<file path="src/rtl/stream_demux12_pkg.sv">
// Shared definitions for the stream_demux12 block: channel select encodings
// and default sizing constants.
// The optional statistics counters are enabled with the DEMUX_STATS_EN macro.
package demux_defs;

    // Values of in_sel
    localparam logic CH0 = 1'b0;
    localparam logic CH1 = 1'b1;

    // Default sizing
    localparam int unsigned DEF_WIDTH = 32;
    localparam int unsigned DEF_DEPTH = 2;
    localparam int unsigned DEF_CNT_W = 16;

    // Pointer width for a FIFO of the given depth (at least one bit).
    function automatic int unsigned ptr_width(int unsigned depth);
        return (depth > 1) ? $clog2(depth) : 1;
    endfunction

endpackage

</file>
<file path="src/rtl/stream_demux12_if.sv">
// Valid/ready bundle for stream_demux12: one input stream with a select bit
// and two output streams. The master side is the producer/sink environment,
// the slave side is the demux itself.
// The optional statistics counters (DEMUX_STATS_EN) are plain top-level ports.
interface stream_demux12_if
    import demux_defs::*;
#(
    parameter int unsigned WIDTH = DEF_WIDTH
);
    logic             in_valid;
    logic             in_ready;
    logic [WIDTH-1:0] in_data;
    logic             in_sel;

    logic             out0_valid;
    logic             out0_ready;
    logic [WIDTH-1:0] out0_data;

    logic             out1_valid;
    logic             out1_ready;
    logic [WIDTH-1:0] out1_data;

    modport master (
        output in_valid, in_data, in_sel, out0_ready, out1_ready,
        input  in_ready, out0_valid, out0_data, out1_valid, out1_data
    );

    modport slave (
        input  in_valid, in_data, in_sel, out0_ready, out1_ready,
        output in_ready, out0_valid, out0_data, out1_valid, out1_data
    );

endinterface

</file>
<file path="src/rtl/stream_demux12_fifo.sv">
// demux_fifo: small synchronous FIFO used for each demux output channel.
// The full flag is registered so the demux ready path never depends on pop.
// When empty, head_data keeps showing the last popped word.
// Used by stream_demux12 (statistics option: DEMUX_STATS_EN, not used here).
module demux_fifo
    import demux_defs::*;
#(
    parameter int unsigned WIDTH = DEF_WIDTH,
    parameter int unsigned DEPTH = DEF_DEPTH
) (
    input  logic             clk,
    input  logic             reset_n,
    input  logic             push,
    input  logic [WIDTH-1:0] push_data,
    input  logic             pop,
    output logic             full,
    output logic             empty,
    output logic [WIDTH-1:0] head_data
);

    localparam int unsigned PW = ptr_width(DEPTH);

    typedef logic [PW-1:0] ptr_t;
    typedef logic [PW:0]   cnt_t;

    logic [WIDTH-1:0] mem_q [DEPTH];
    logic [WIDTH-1:0] last_q;
    ptr_t             wr_ptr_q, rd_ptr_q;
    cnt_t             count_q, count_d;
    logic             full_q, full_d;
    logic             do_push, do_pop;

    // Guard the handshakes against the registered state.
    assign do_push = push && !full_q;
    assign do_pop  = pop && (count_q != '0);

    // Occupancy next-state: simultaneous push and pop leave it unchanged.
    always_comb begin
        count_d = count_q;
        case ({do_push, do_pop})
            2'b10:   count_d = count_q + cnt_t'(1);
            2'b01:   count_d = count_q - cnt_t'(1);
            default: count_d = count_q;
        endcase
        full_d = (count_d == cnt_t'(DEPTH));
    end

    // Pointers, occupancy and full flag; pointers wrap naturally (DEPTH is 2^n).
    always_ff @(posedge clk or negedge reset_n) begin
        if (!reset_n) begin
            wr_ptr_q <= '0;
            rd_ptr_q <= '0;
            count_q  <= '0;
            full_q   <= 1'b0;
        end else begin
            if (do_push) begin
                wr_ptr_q <= wr_ptr_q + ptr_t'(1);
            end
            if (do_pop) begin
                rd_ptr_q <= rd_ptr_q + ptr_t'(1);
            end
            count_q <= count_d;
            full_q  <= full_d;
        end
    end

    // Storage plus a copy of the most recently popped word.
    always_ff @(posedge clk or negedge reset_n) begin
        if (!reset_n) begin
            for (int i = 0; i < DEPTH; i++) begin
                mem_q[i] <= '0;
            end
            last_q <= '0;
        end else begin
            if (do_push) begin
                mem_q[wr_ptr_q] <= push_data;
            end
            if (do_pop) begin
                last_q <= mem_q[rd_ptr_q];
            end
        end
    end

    assign full      = full_q;
    assign empty     = (count_q == '0);
    assign head_data = empty ? last_q : mem_q[rd_ptr_q];

endmodule

</file>
<file path="src/rtl/stream_demux12.sv">
// stream_demux12: 1-to-2 valid/ready demultiplexer. Each accepted word is
// steered by in_sel into one of two independent output FIFOs, so a stalled
// sink on one channel never blocks the other.
// Optional per-channel accept counters are built when DEMUX_STATS_EN is defined.
module stream_demux12
    import demux_defs::*;
#(
    parameter int unsigned WIDTH = DEF_WIDTH,
    parameter int unsigned DEPTH = DEF_DEPTH,
    parameter int unsigned CNT_W = DEF_CNT_W
) (
    input  logic             clk,
    input  logic             reset_n,
    stream_demux12_if.slave  bus
`ifdef DEMUX_STATS_EN
    ,
    output logic [CNT_W-1:0] cnt0,
    output logic [CNT_W-1:0] cnt1
`endif
);

    logic full0, full1;
    logic empty0, empty1;
    logic ready_w, accept;
    logic push0, push1;
    logic pop0, pop1;

    // Ready depends only on in_sel and the registered full flags.
    assign ready_w     = (bus.in_sel == CH1) ? !full1 : !full0;
    assign bus.in_ready = ready_w;
    assign accept      = bus.in_valid && ready_w;
    assign push0       = accept && (bus.in_sel == CH0);
    assign push1       = accept && (bus.in_sel == CH1);

    assign bus.out0_valid = !empty0;
    assign bus.out1_valid = !empty1;
    assign pop0           = !empty0 && bus.out0_ready;
    assign pop1           = !empty1 && bus.out1_ready;

    demux_fifo #(
        .WIDTH (WIDTH),
        .DEPTH (DEPTH)
    ) u_fifo0 (
        .clk       (clk),
        .reset_n   (reset_n),
        .push      (push0),
        .push_data (bus.in_data),
        .pop       (pop0),
        .full      (full0),
        .empty     (empty0),
        .head_data (bus.out0_data)
    );

    demux_fifo #(
        .WIDTH (WIDTH),
        .DEPTH (DEPTH)
    ) u_fifo1 (
        .clk       (clk),
        .reset_n   (reset_n),
        .push      (push1),
        .push_data (bus.in_data),
        .pop       (pop1),
        .full      (full1),
        .empty     (empty1),
        .head_data (bus.out1_data)
    );

`ifdef DEMUX_STATS_EN
    logic [CNT_W-1:0] cnt0_q, cnt1_q;

    // Accept counters, one per channel, wrapping at 2^CNT_W.
    always_ff @(posedge clk or negedge reset_n) begin
        if (!reset_n) begin
            cnt0_q <= '0;
            cnt1_q <= '0;
        end else begin
            if (push0) begin
                cnt0_q <= cnt0_q + CNT_W'(1);
            end
            if (push1) begin
                cnt1_q <= cnt1_q + CNT_W'(1);
            end
        end
    end

    assign cnt0 = cnt0_q;
    assign cnt1 = cnt1_q;
`endif

endmodule

</file>
<file path="src/flat_wrapper.sv">
// flat-port wrapper written by rule: the top's interface ports become plain ports
module stream_demux12_flat import demux_defs::*;
#(
    parameter int unsigned WIDTH = DEF_WIDTH,
    parameter int unsigned DEPTH = DEF_DEPTH,
    parameter int unsigned CNT_W = DEF_CNT_W
)
  (clk, reset_n, bus_in_valid, bus_in_data, bus_in_sel, bus_out0_ready, bus_out1_ready, bus_in_ready, bus_out0_valid, bus_out0_data, bus_out1_valid, bus_out1_data);
  stream_demux12_if #(.WIDTH(WIDTH)) bus_i ();
  input  logic clk;
  input  logic reset_n;
  input wire logic [$bits(bus_i.in_valid)-1:0] bus_in_valid;
  input wire logic [$bits(bus_i.in_data)-1:0] bus_in_data;
  input wire logic [$bits(bus_i.in_sel)-1:0] bus_in_sel;
  input wire logic [$bits(bus_i.out0_ready)-1:0] bus_out0_ready;
  input wire logic [$bits(bus_i.out1_ready)-1:0] bus_out1_ready;
  output wire logic [$bits(bus_i.in_ready)-1:0] bus_in_ready;
  output wire logic [$bits(bus_i.out0_valid)-1:0] bus_out0_valid;
  output wire logic [$bits(bus_i.out0_data)-1:0] bus_out0_data;
  output wire logic [$bits(bus_i.out1_valid)-1:0] bus_out1_valid;
  output wire logic [$bits(bus_i.out1_data)-1:0] bus_out1_data;
  assign bus_i.in_valid = bus_in_valid;
  assign bus_i.in_data = bus_in_data;
  assign bus_i.in_sel = bus_in_sel;
  assign bus_i.out0_ready = bus_out0_ready;
  assign bus_i.out1_ready = bus_out1_ready;
  assign bus_in_ready = bus_i.in_ready;
  assign bus_out0_valid = bus_i.out0_valid;
  assign bus_out0_data = bus_i.out0_data;
  assign bus_out1_valid = bus_i.out1_valid;
  assign bus_out1_data = bus_i.out1_data;
  stream_demux12 #(.WIDTH(WIDTH), .DEPTH(DEPTH), .CNT_W(CNT_W)) u_core (.clk(clk), .reset_n(reset_n), .bus(bus_i));
endmodule
</file>
<file path="config.mk">
export PLATFORM = ihp-sg13g2
export DESIGN_NAME = stream_demux12_flat
export DESIGN_NICKNAME = d
export VERILOG_FILES = /design/src/rtl/stream_demux12_pkg.sv /design/src/rtl/stream_demux12_if.sv /design/src/rtl/stream_demux12_fifo.sv /design/src/rtl/stream_demux12.sv /design/src/flat_wrapper.sv
export SDC_FILE = /design/constraint.sdc
export NUM_CORES = 1
export LEC_CHECK = 0
export BUFFER_PORTS_ARGS = -buffer_cell sg13g2_buf_2
export CORE_MARGIN = 18
export CORE_UTILIZATION = 64
export CTS_BUF_LIST = sg13g2_buf_8
export CTS_CLUSTER_DIAMETER = 80
export DETAILED_ROUTE_END_ITERATION = 7
export PLACE_DENSITY_LB_ADDON = 0.25
export SLEW_MARGIN = 30
export SYNTH_ARGS = -nofsm -noshare
export SYNTH_HDL_FRONTEND = slang
export SYNTH_HIERARCHICAL = 1
export SYNTH_SLANG_ARGS = --single-unit
</file>
<file path="constraint.sdc">
create_clock -name clk -period 2.92 [get_ports clk]
set_clock_uncertainty 0.1 [all_clocks]
set_input_delay 0.292 -clock clk [delete_from_list [all_inputs] [get_ports clk]]
set_output_delay 0.292 -clock clk [all_outputs]
set_load 0.05 [all_outputs]
</file>
After elaboration in Yosys (flattened, before gate mapping) --
Index checks and enable logic that the tools add are counted.
Storage, ports and cells: input bits 38, bits in registers 202, word-level logic and storage cells 75, output and inout port bits 67
Operators by class: bitwise operators 5, $add $sub $neg 8, magnitude comparators 6, multiplexer cells 17, equal/unequal tests 6, reductions and logical operators 19
Operators with widths (number):
- 32-bit 2-to-1 mux | 10
- 64-bit bitwise mux | 2
- 32-bit demux with 1-bit select | 2
- 1-bit logical AND | 11
- 2-bit equality test, second input constant | 4
- 2-bit >= comparator, second input constant | 4
- 1-bit inverter with 2-bit output | 4
- 2-bit one-hot mux with 2 select lines | 2
- 1-bit adder, second input constant | 4
- 2-bit by 1-bit adder with 2-bit output, second input constant | 2
- 2-bit by 1-bit equality test with 1-bit output, second input constant | 2
- 1-bit zero test | 4
- 2-bit zero test | 2
- 2-bit by 1-bit < comparator with 1-bit output, second input constant | 2
- 2-bit nonzero test | 2
- 2-bit by 1-bit subtractor with 2-bit output, second input constant | 2
- 1-bit 2-to-1 mux | 1
- 1-bit inverter | 1

Longest topological paths before layout --
Gate-level depths: netlist (run 1).
depth after elaboration 8, depth in mapped cells 7, gate-level depth less buffers 5

Modules after synthesis --
The synthesis (run 1) kept the hierarchy.
By module, submodules not included:
- demux_fifo | seq. area each 4947.9 um2, cells each 299, area an instance 8286.4 um2, instances 2
- stream_demux12 | seq. area each 0.0 um2, cells each 10, area an instance 96.2 um2, instances 1

Worst setup path after synthesis (run 1) --
OpenSTA, ideal clock, no wires.
path kind reg2reg, start point reg u_core.u_fifo0.count_q[0], end point reg u_core.u_fifo0.last_q[23], stages on the path, launching flop included 8, data arrival time 1111 ps, slack 1587 ps, setup time 122 ps, clock period less this slack 1333 ps, path through dfrbpq_1 > nor2_2 > buf_2 > nor2b_1 > o21ai_1 > buf_2 > buf_2 > mux2_1
On the way: longest elaborated chain between the ends 4
RTL lines:
- start: declaration | RTL line stream_demux12_fifo.sv:29 | cnt_t count_q, count_d;
- start signal: assignment | RTL line stream_demux12_fifo.sv:62 | count_q <= count_d;
- 2-bit zero test | RTL line stream_demux12_fifo.sv:85 | assign empty = (count_q == '0);
- net u_core.empty0 | RTL line stream_demux12.sv:23 | logic empty0, empty1;
- 1-bit zero test | RTL line stream_demux12.sv:37 | assign pop0 = !empty0 && bus.out0_ready;
- 1-bit logical AND | RTL line stream_demux12.sv:37
- net u_core.pop0 | RTL line stream_demux12.sv:26 | logic pop0, pop1;
- 1-bit logical AND | RTL line stream_demux12_fifo.sv:35 | assign do_pop = pop && (count_q != '0);
- end signal: assignment | RTL line stream_demux12_fifo.sv:79 | last_q <= mem_q[rd_ptr_q];
- end: declaration | RTL line stream_demux12_fifo.sv:27 | logic [WIDTH-1:0] last_q;
The timed path passes the listed nets, and every way through them passes these cells. A chain may end at the register's enable or synchronous reset.

Final worst setup path (run 1) --
start point reg u_core.u_fifo0.count_q[0], end point out bus_out0_data[21]
On the way: longest elaborated chain between the ends 2
RTL lines:
- 2-bit zero test | RTL line stream_demux12_fifo.sv:85
- net u_core.empty0 | RTL line stream_demux12.sv:23
- 32-bit 2-to-1 mux | RTL line stream_demux12_fifo.sv:86 | assign head_data = empty ? last_q : mem_q[rd_ptr_q];
- end: declaration | RTL line flat_wrapper.sv:19 | output wire logic [$bits(bus_i.out0_data)-1:0] bus_out0_data;
The timed path passes the listed nets, and every way through them passes these cells.

==> summary.md, run 1 <==
| Metric | Value |
|---|---|
| Result of the run | finished clean |
| Pin count of the biggest net entering global routing | 9 |
| Reg2Reg Launch Point | u_core/u_fifo1/count_q[0] |
| Mean Syn Cell Area | 27.4 µm² |
| Placed cell areas | 17800 µm² |
| Max-cap violations | 0 |
| Core Region | 25500 µm² |
| Inserted Clock Buffers | 31 |
| Setup crit start | u_core/u_fifo0/count_q[0] |
| Initial detailed-routing violation count | 227 |
| Number of inserted diodes | 0 |
| Length of the first detailed-routing pass in iterations | 6 |
| Vias in the first global route | 6107 |
| CTS-repair resized insts | 0 |
| Mapped Cells | 608 |
| Clock latency at the later pin of the worst-skew pair | 260 ps |
| Buffers on Ports | 104 |
| Routed wire per std cell | 35.1 µm |
| Total via count after detailed routing | 5338 |
| Number of levels the H-tree was split into | 2 |
| Root Buffer Master | buf_8 |
| Setup violations, final | 0 |
| Top-level port count | 105 |
| Cell at the slowest stage of the critical path | buf_1 |
| Final routed DRC violation total | 0 |
| Worst R2R Setup Slack | 1090 ps |
| Fin worst setup slack | 810 ps |
| Worst setup path endpoint | bus_out0_data[21] |
| Maximum achievable frequency | 474 MHz |
| Data arrival time of the critical path | 1720 ps |
| Final estimated routing congestion in global placement | 0.539 |
| Largest stage delay, worst path | 280 ps |
| Number of warnings reported in the yosys synthesis log | 6 |
| Global-route wire length before repair | 44.1 mm |
| Clock tree sinks | 202 |
| Number of register bits inferred by synthesis | 202 |
| Crit-path cells | nor2_2, buf_1, buf_1, buf_1, mux2_1, buf_2 |
| Sequential area share after synthesis | 59.4% |
| Final number of max-transition violations | 0 |
| Area contributors post-synth | dfrbpq_1 59%, mux2_1 35%, buf_2 1.5%, buf_8 0.85%, xnor2_1 0.70% |
| Number of rows in the core area | 42 |
| CTS tree | done |
| Initial Utilization | 65.3% |
| Area added between synthesis and finish | 11.5% |
| Path type of the worst min-delay path | in -> reg |
| Count of endpoints failing hold in the final timing report | 0 |
| Number of nets in the synthesized netlist | 646 |
| Number of buffers inserted by hold repair at cts | 0 |
| Final-stage net count | 828 |
| Area share of the largest cell type after synthesis | 59.4% |
| Sum of overflow across all layers after global routing | 0 |
| Share of layout cells above drive strength 1 | 19.5% |
| Type of the worst setup path | reg -> out |
| Largest delay contributor family on the critical path | buffers and inverters |
| Clock slew at reported path FFs | 30 ps |
| Post-route clock period utilization | 72.3% |
| Antenna Nets Post-Route | 0 |
| Chip Width | 197 µm |
| Final instance area | 18600 µm² |
| Data required time of the critical path | 2530 ps |
| Pin slew with the least headroom to its limit | 589 ps |
| Max FO, Critical Path | 8 |
| Core utilization of the finished layout | 72.8% |
| Number of distinct library cells after synthesis | 23 |
| Post-CTS Setup Inserts | 0 |
| Drt via density | 6.75 |
| Synthesized area | 16700 µm² |
| Number of instances on the worst hold path | 2 |
| Buf+Inv Stages, Crit Path | 4 |
| Cell type with the largest total area after synthesis | dfrbpq_1 |
| Die boundary height | 197 µm |
| Final WL | 27.8 mm |
| Number of max-fanout violations in the final report | 0 |
| GRT Overall Usage | 9.52% |
| Number of cells on the worst reg-to-reg path | 6 |
| Crit path launch type | flop |
| Critical path depth | 6 |
| Critical Path Sink Type | primary output |
| Final HPWL DP | 21.5 mm |
| Critical register-to-register path endpoint | u_core/u_fifo1/last_q[20] |
| # Taps | 0 |
| RSZ-0062 raised after global routing | no |
| Relative slew margins | 76.5% |
| Sum of negative setup slack | 0 ps |
| Post-placement worst setup slack | 1070 ps |
| Buffer depth of the longest clock path | 3 |
| Period minus WS final | 2110 ps |
| Most common cell type on the critical path | buf_1 |
| Initial antenna violation count | 0 |
| DIE AREA | 39000 µm² |
cells in the mapped netlist:
| cell type | instances |
|---|---|
| mux2_1 | 318 |
| dfrbpq_1 | 202 |
| buf_2 | 28 |
| nand2b_1 | 8 |
| xnor2_1 | 8 |
| buf_8 | 6 |
| inv_1 | 4 |
| mux2_2 | 4 |
| nor2_2 | 4 |
| o21ai_1 | 4 |
| nor3_1 | 3 |
| a221oi_1 | 2 |
| buf_1 | 2 |
| nand2_1 | 2 |
| nand2b_2 | 2 |
| nand3b_1 | 2 |
| nand4_1 | 2 |
| nor2b_1 | 2 |
| a21oi_2 | 1 |
| and2_1 | 1 |
| inv_2 | 1 |
| inv_4 | 1 |
| nor3_2 | 1 |
how the worst min path moves through the flow:
stage | end | start | slack (ps)
after CTS | u_core/u_fifo0/mem_q[2] | bus_in_data[2] | 140
after detailed placement | u_core/u_fifo0/wr_ptr_q | u_core/u_fifo0/wr_ptr_q | 200
after floorplan | u_core/u_fifo0/wr_ptr_q | u_core/u_fifo0/wr_ptr_q | 180
final | u_core/u_fifo0/mem_q[2] | bus_in_data[2] | 150
after global routing | u_core/u_fifo0/mem_q[2] | bus_in_data[2] | 130
after global placement | u_core/u_fifo1/wr_ptr_q | u_core/u_fifo1/wr_ptr_q | 200
final cells by class:
| class | instances | area (µm²) |
|---|---|---|
| Sequential cell | 202 | 9900 |
| Fill cell | 1009 | 6940 |
| Multi-Input combinational cell | 364 | 6320 |
| Timing Repair Buffer | 185 | 1530 |
| Clock buffer | 33 | 778 |
| Inverter | 6 | 39.9 |
| Clock inverter | 1 | 18.1 |
per-stage QoR:
step	std cells	hold slack (ps)
2_1_floorplan	608	181
3_3_place_gp	757	196
5_1_grt	791	127
3_5_place_dp	757	200
6_report	791	151
4_1_cts	791	137
worst register-to-register path, stage delays in order, from the launching register on:
cell,delay [ps]
dfrbpq_1,240
nor2_2,180
nor2b_1,130
o21ai_1,230
buf_1,340
buf_1,270
mux2_1,210
sequential cells by signal, summed over array words and instances (netlist names):
| register | count |
|---|---|
| u_core/u_fifo0/count_q | 2 |
| u_core/u_fifo0/full | 1 |
| u_core/u_fifo0/last_q | 32 |
| u_core/u_fifo0/mem_q | 64 |
| u_core/u_fifo0/rd_ptr_q | 1 |
| u_core/u_fifo0/wr_ptr_q | 1 |
| u_core/u_fifo1/count_q | 2 |
| u_core/u_fifo1/full | 1 |
| u_core/u_fifo1/last_q | 32 |
| u_core/u_fifo1/mem_q | 64 |
| u_core/u_fifo1/rd_ptr_q | 1 |
| u_core/u_fifo1/wr_ptr_q | 1 |
kinds of logic after synthesis:
| logic type | count (synthesis) | synth area share (%) |
|---|---|---|
| mux | 322 | 35.1 |
| flops | 202 | 59.4 |
| buf+inv | 42 | 2.70 |
| simple gates | 27 | 1.67 |
| xor+xnor | 8 | 0.697 |
| compound gates | 7 | 0.479 |
cell usage in the layout (no fill, tap or decap):
cell,count
nand2b_1,8
mux2_2,4
buf_2,106
inv_8,1
buf_1,79
and2_1,1
xnor2_1,8
nor3_1,3
nor3_2,1
nand2b_2,2
nor2b_1,2
mux2_1,318
inv_4,1
inv_2,1
nand4_1,2
nor2_2,4
buf_8,33
a221oi_1,2
nand3b_1,2
o21ai_1,4
dfrbpq_1,202
a21oi_2,1
nand2_1,2
inv_1,4
layer usage:
layer	global-route usage (%)	vias to the layer above	wire length, µm
Metal2	23.0	2590	14600
Metal1	-	2716	-
Metal4	0	0	112
Metal3	15.8	32	13100
Metal5	0	-	0
Power of run 1 is left out: the tool's default activity adds up to more than one toggle a clock period on the data nets, which glitch-free logic cannot reach.
==> inputs of run 2 (changes only) <==
--- a/config.mk
+++ b/config.mk
@@ -7,7 +7,7 @@
 export LEC_CHECK = 0
 export BUFFER_PORTS_ARGS = -buffer_cell sg13g2_buf_2
 export CORE_MARGIN = 18
-export CORE_UTILIZATION = 64
+export CORE_UTILIZATION = 54
 export CTS_BUF_LIST = sg13g2_buf_8
 export CTS_CLUSTER_DIAMETER = 80
 export DETAILED_ROUTE_END_ITERATION = 7
==> constraint.sdc (replaced) <==
create_clock -name clk -period 1.7 [get_ports clk]
set_clock_uncertainty 0.1 [all_clocks]
set_input_delay 0.17 -clock clk [delete_from_list [all_inputs] [get_ports clk]]
set_output_delay 0.17 -clock clk [all_outputs]
set_load 0.05 [all_outputs]
==> summary.md, run 2 (synthesized netlist as in run 1, its figures left out) <==
| Metric | Value |
|---|---|
| Length of the first detailed-routing pass in iterations | 4 |
| Final HPWL DP | 22.2 mm |
| Result of the run | finished clean |
| Period minus WS final | 1590 ps |
| Total via count after detailed routing | 5411 |
| Fin Hold WS | 21.3 ps |
| Area added between synthesis and finish | 13.2% |
| Clock tree sinks | 202 |
| Root Buffer Master | buf_8 |
| Relative slew margins | 80.0% |
| CTS tree | done |
| Vias in the first global route | 6282 |
| Number of max-fanout violations in the final report | 0 |
| Top-level port count | 105 |
| Clock latency at the later pin of the worst-skew pair | 270 ps |
| DIE AREA | 44800 µm² |
| Clock slew at reported path FFs | 30 ps |
| Final number of max-transition violations | 0 |
| # Taps | 0 |
| Data arrival time of the critical path | 1320 ps |
| Inserted Clock Buffers | 31 |
| Sum of overflow across all layers after global routing | 0 |
| Post-route clock period utilization | 93.8% |
| Buffers on Ports | 104 |
| Commonest cells after routing, fill and taps aside | 318 x mux2_1, 201 x dfrbpq_1, 134 x buf_2, 57 x buf_1, 36 x buf_8 |
| Metal3 WL | 13.1 mm |
| Share of layout cells above drive strength 1 | 23.9% |
| Largest stage delay, worst path | 230 ps |
| Path type of the worst min-delay path | in -> reg |
| Final WL | 28.7 mm |
| Most common cell after layout, fill and taps aside | mux2_1 |
| Max FO, Critical Path | 7 |
| Final instance area | 18900 µm² |
| Crit-path cells | nor2_2, buf_4, buf_2, mux2_1, buf_2 |
| Final-stage net count | 845 |
| RSZ-0062 raised after global routing | no |
| Worst R2R Setup Slack | 190 ps |
| GRT Overall Usage | 8.56% |
| Placed cell areas | 18100 µm² |
| Cell at the slowest stage of the critical path | dfrbpq_1 |
| WL Metal2 | 15.3 mm |
| Detail Route Metal4 WL | 289 µm |
| Final routed DRC violation total | 0 |
| Die boundary height | 212 µm |
| Chip Width | 212 µm |
| Maximum achievable frequency | 627 MHz |
| Pin slew with the least headroom to its limit | 502 ps |
| Critical Path Sink Type | primary output |
| Initial antenna violation count | 0 |
| Setup violations, final | 0 |
| Number of inserted diodes | 0 |
| Crit path launch type | flop |
| Sum of negative setup slack | 0 ps |
| Most common cell type on the critical path | buf_2 |
| Number of rows in the core area | 46 |
| Max-cap violations | 0 |
| Type of the worst setup path | reg -> out |
| Data required time of the critical path | 1430 ps |
| Largest registers | u_core/u_fifo0/mem_q x64, u_core/u_fifo1/mem_q x64 |
| Drt via density | 6.70 |
| Count of fill cells added during filler insertion | 1386 |
| Pin count of the biggest net entering global routing | 9 |
| Count of endpoints failing hold in the final timing report | 0 |
| Final estimated routing congestion in global placement | 0.505 |
| Antenna Nets Post-Route | 0 |
| Initial Utilization | 54.7% |
| Number of levels the H-tree was split into | 2 |
| Global-route wire length before repair | 44.8 mm |
| Post-CTS Setup Inserts | 0 |
| Buffer depth of the longest clock path | 3 |
| Core Region | 30500 µm² |
| Routed wire per std cell | 35.5 µm |
| Initial detailed-routing violation count | 174 |
run 2: changes by cell type in the layout (fill, tap and decap cells not counted), sizes merged:
cell         change
dlygate4sd3      +1
buf             +16
run 2: area by class of cell:
cell class	count	area [µm²]	share of cell area, %
Clock buffer	33	778	4.12
Timing Repair Buffer	202	1820	9.63
Clock inverter	1	18.1	0.0961
Multi-Input combinational cell	364	6320	33.5
Sequential cell	202	9900	52.4
Inverter	6	39.9	0.211
run 2: layer usage:
layer   vias to the layer above  GRT usage [%]  share of wire (%)
Metal4                        0          0.119                1.0
Metal2                     2614           20.9                 53
Metal5                        -              0                  0
Metal1                     2759              -                  -
Metal3                       38           14.0                 46
run 2: stage by stage:
| stage | utilization (%) | setup WS (ps) | instances |
|---|---|---|---|
| 6_report | 62.0 | 106 | 808 |
| 5_1_grt | 62.0 | 0.533 | 808 |
| 4_1_cts | 61.9 | 15.7 | 807 |
| 3_5_place_dp | 59.3 | 154 | 773 |
| 3_3_place_gp | 59.3 | 225 | 773 |
| 2_1_floorplan | - | 367 | 608 |
run 2: what timing repair did:
| item | CTS | global route |
|---|---|---|
| pin swaps | 0 | 0 |
| resized for setup | 1 | 5 |
| hold buffers | 0 | 1 |
| setup endpoints to repair | 1 | 28 |
| endpoints found under the hold margin | 0 | 1 |
run 2: worst paths after layout:
path,startpoint,endpoint,cells past startpoint
worst min register to register,u_core/u_fifo0/wr_ptr_q,u_core/u_fifo0/wr_ptr_q,1
worst min-delay path,bus_in_data[12],u_core/u_fifo0/mem_q[12],2
worst max register to register,u_core/u_fifo0/full,u_core/u_fifo0/mem_q[52],6
min in group asynchronous,reset_n,u_core/u_fifo1/count_q[1],2
worst max-delay path,u_core/u_fifo1/count_q[0],bus_out1_data[17],5
max in group asynchronous,reset_n,u_core/u_fifo0/mem_q[20],4
run 2: critical path: cells and delay by family (launching register included):
kind | cells | cell delay [ps]
buffers and inverters | 3 | 480
DFF | 1 | 230
muxes | 1 | 190
and+or+nand+nor | 1 | 140
Power of run 2 is left out for the same reason.
==> inputs of run 3 (changes only) <==
--- a/config.mk
+++ b/config.mk
@@ -6,12 +6,15 @@
 export NUM_CORES = 1
 export LEC_CHECK = 0
 export BUFFER_PORTS_ARGS = -buffer_cell sg13g2_buf_2
+export CAP_MARGIN = 20
 export CORE_MARGIN = 18
 export CORE_UTILIZATION = 54
 export CTS_BUF_LIST = sg13g2_buf_8
 export CTS_CLUSTER_DIAMETER = 80
 export DETAILED_ROUTE_END_ITERATION = 7
+export MAX_ROUTING_LAYER = Metal4
 export PLACE_DENSITY_LB_ADDON = 0.25
+export RECOVER_POWER = 25
 export SLEW_MARGIN = 30
 export SYNTH_ARGS = -nofsm -noshare
 export SYNTH_HDL_FRONTEND = slang
==> summary.md, run 3 (synthesized netlist as in run 1, its figures left out) <==
| Metric | Value |
|---|---|
| Result of the run | finished clean |
| Period minus WS final | 1590 ps |
| Setup violations, final | 0 |
| Total via count after detailed routing | 5383 |
| Pin slew with the least headroom to its limit | 506 ps |
| Root Buffer Master | buf_8 |
| Data arrival time of the critical path | 1320 ps |
| Buffers on Ports | 104 |
| Number of inserted diodes | 0 |
| Post-route clock period utilization | 93.6% |
| Data required time of the critical path | 1430 ps |
| Vias in the first global route | 6282 |
| Startpoint of the worst hold path | bus_in_data[12] |
| Count of fill cells added during filler insertion | 1388 |
| Buffer depth of the longest clock path | 3 |
| Final WL | 28.7 mm |
| Length of the first detailed-routing pass in iterations | 4 |
| Core Region | 30500 µm² |
| Max FO, Critical Path | 7 |
| Pin count of the biggest net entering global routing | 9 |
| Max-cap violations | 0 |
| Die boundary height | 212 µm |
| Final estimated routing congestion in global placement | 0.627 |
| Setup crit start | u_core/u_fifo0/count_q[0] |
| Maximum achievable frequency | 628 MHz |
| Sum of overflow across all layers after global routing | 0 |
| Routed wire per std cell | 35.5 µm |
| Top-level port count | 105 |
| Post-CTS Setup Inserts | 0 |
| Relative slew margins | 79.8% |
| Count of endpoints failing hold in the final timing report | 0 |
| CTS tree | done |
| Clock latency at the later pin of the worst-skew pair | 270 ps |
| Commonest cells after routing, fill and taps aside | 318 x mux2_1, 201 x dfrbpq_1, 128 x buf_2, 64 x buf_1, 35 x buf_8 |
| GRT Overall Usage | 11.9% |
| Inserted Clock Buffers | 31 |
| Area added between synthesis and finish | 13.1% |
| Number of levels the H-tree was split into | 2 |
| Drt via density | 6.66 |
| Final routed DRC violation total | 0 |
| RSZ-0062 raised after global routing | no |
| Final number of max-transition violations | 0 |
| Clock tree sinks | 202 |
| Initial antenna violation count | 0 |
| Core utilization of the finished layout | 61.9% |
| Chip Width | 212 µm |
| Global-route wire length before repair | 45.0 mm |
| Type of the worst setup path | reg -> out |
| Number of max-fanout violations in the final report | 0 |
| Share of layout cells above drive strength 1 | 23.0% |
| Worst R2R Setup Slack | 180 ps |
| Path type of the worst min-delay path | in -> reg |
| Crit path launch type | flop |
| Final HPWL DP | 22.2 mm |
| Antenna Nets Post-Route | 0 |
| Number of rows in the core area | 46 |
| Largest registers | u_core/u_fifo0/mem_q x64, u_core/u_fifo1/mem_q x64 |
| Most common cell after layout, fill and taps aside | mux2_1 |
| Reg2Reg Launch Point | u_core/u_fifo0/full |
| Initial Utilization | 54.7% |
| Critical Path Sink Type | primary output |
| Final-stage net count | 845 |
| DIE AREA | 44800 µm² |
| # Taps | 0 |
| Clock slew at reported path FFs | 30 ps |
| Sum of negative setup slack | 0 ps |
| Initial detailed-routing violation count | 172 |
==> run 3: area by class of cell <==
type	instances	area, µm²	area share, %
Inverter	6	39.9	0.212
Multi-Input combinational cell	364	6320	33.5
Sequential cell	202	9900	52.5
Clock buffer	33	778	4.13
Timing Repair Buffer	202	1790	9.50
Clock inverter	1	18.1	0.0963
==> run 3: through the flow <==
step	cell area, µm²	instances	hold WS (ps)	setup slack (ps)
floorplan	16700	608	167	367
global placement	18100	773	194	225
detailed placement	18100	773	197	154
CTS	18800	807	4.72	15.7
global route	18800	808	7.02	0.533
finish	18800	808	21.5	108
==> run 3: final timing paths <==
kind	end	cells past startpoint
worst max-delay path	bus_out0_data[7]	5
worst min-delay path	u_core/u_fifo0/mem_q[12]	2
worst max register to register	u_core/u_fifo0/mem_q[52]	6
worst min register to register	u_core/u_fifo0/wr_ptr_q	1
max in group asynchronous	u_core/u_fifo0/mem_q[62]	4
min in group asynchronous	u_core/u_fifo0/mem_q[12]	2
==> run 3: timing repair <==
action	CTS	global route
hold buffers	0	1
endpoints found under the setup margin	1	28
resized for setup	1	5
pin swaps	0	0
hold endpoints to repair	0	1
gates cloned	0	0
==> run 3: worst max-delay path: stages (launching register included) <==
cell	delay (ps)
dfrbpq_1	230
nor2_2	100
buf_1	190
buf_2	190
mux2_1	190
buf_2	140
==> run 3: layer usage <==
| layer | global-route usage (%) | wire (µm) |
|---|---|---|
| Metal2 | 20.9 | 15400 |
| Metal4 | 0.119 | 199 |
| Metal3 | 14.0 | 13100 |
| Metal5 | - | 0 |
Power of run 3 is left out for the same reason.
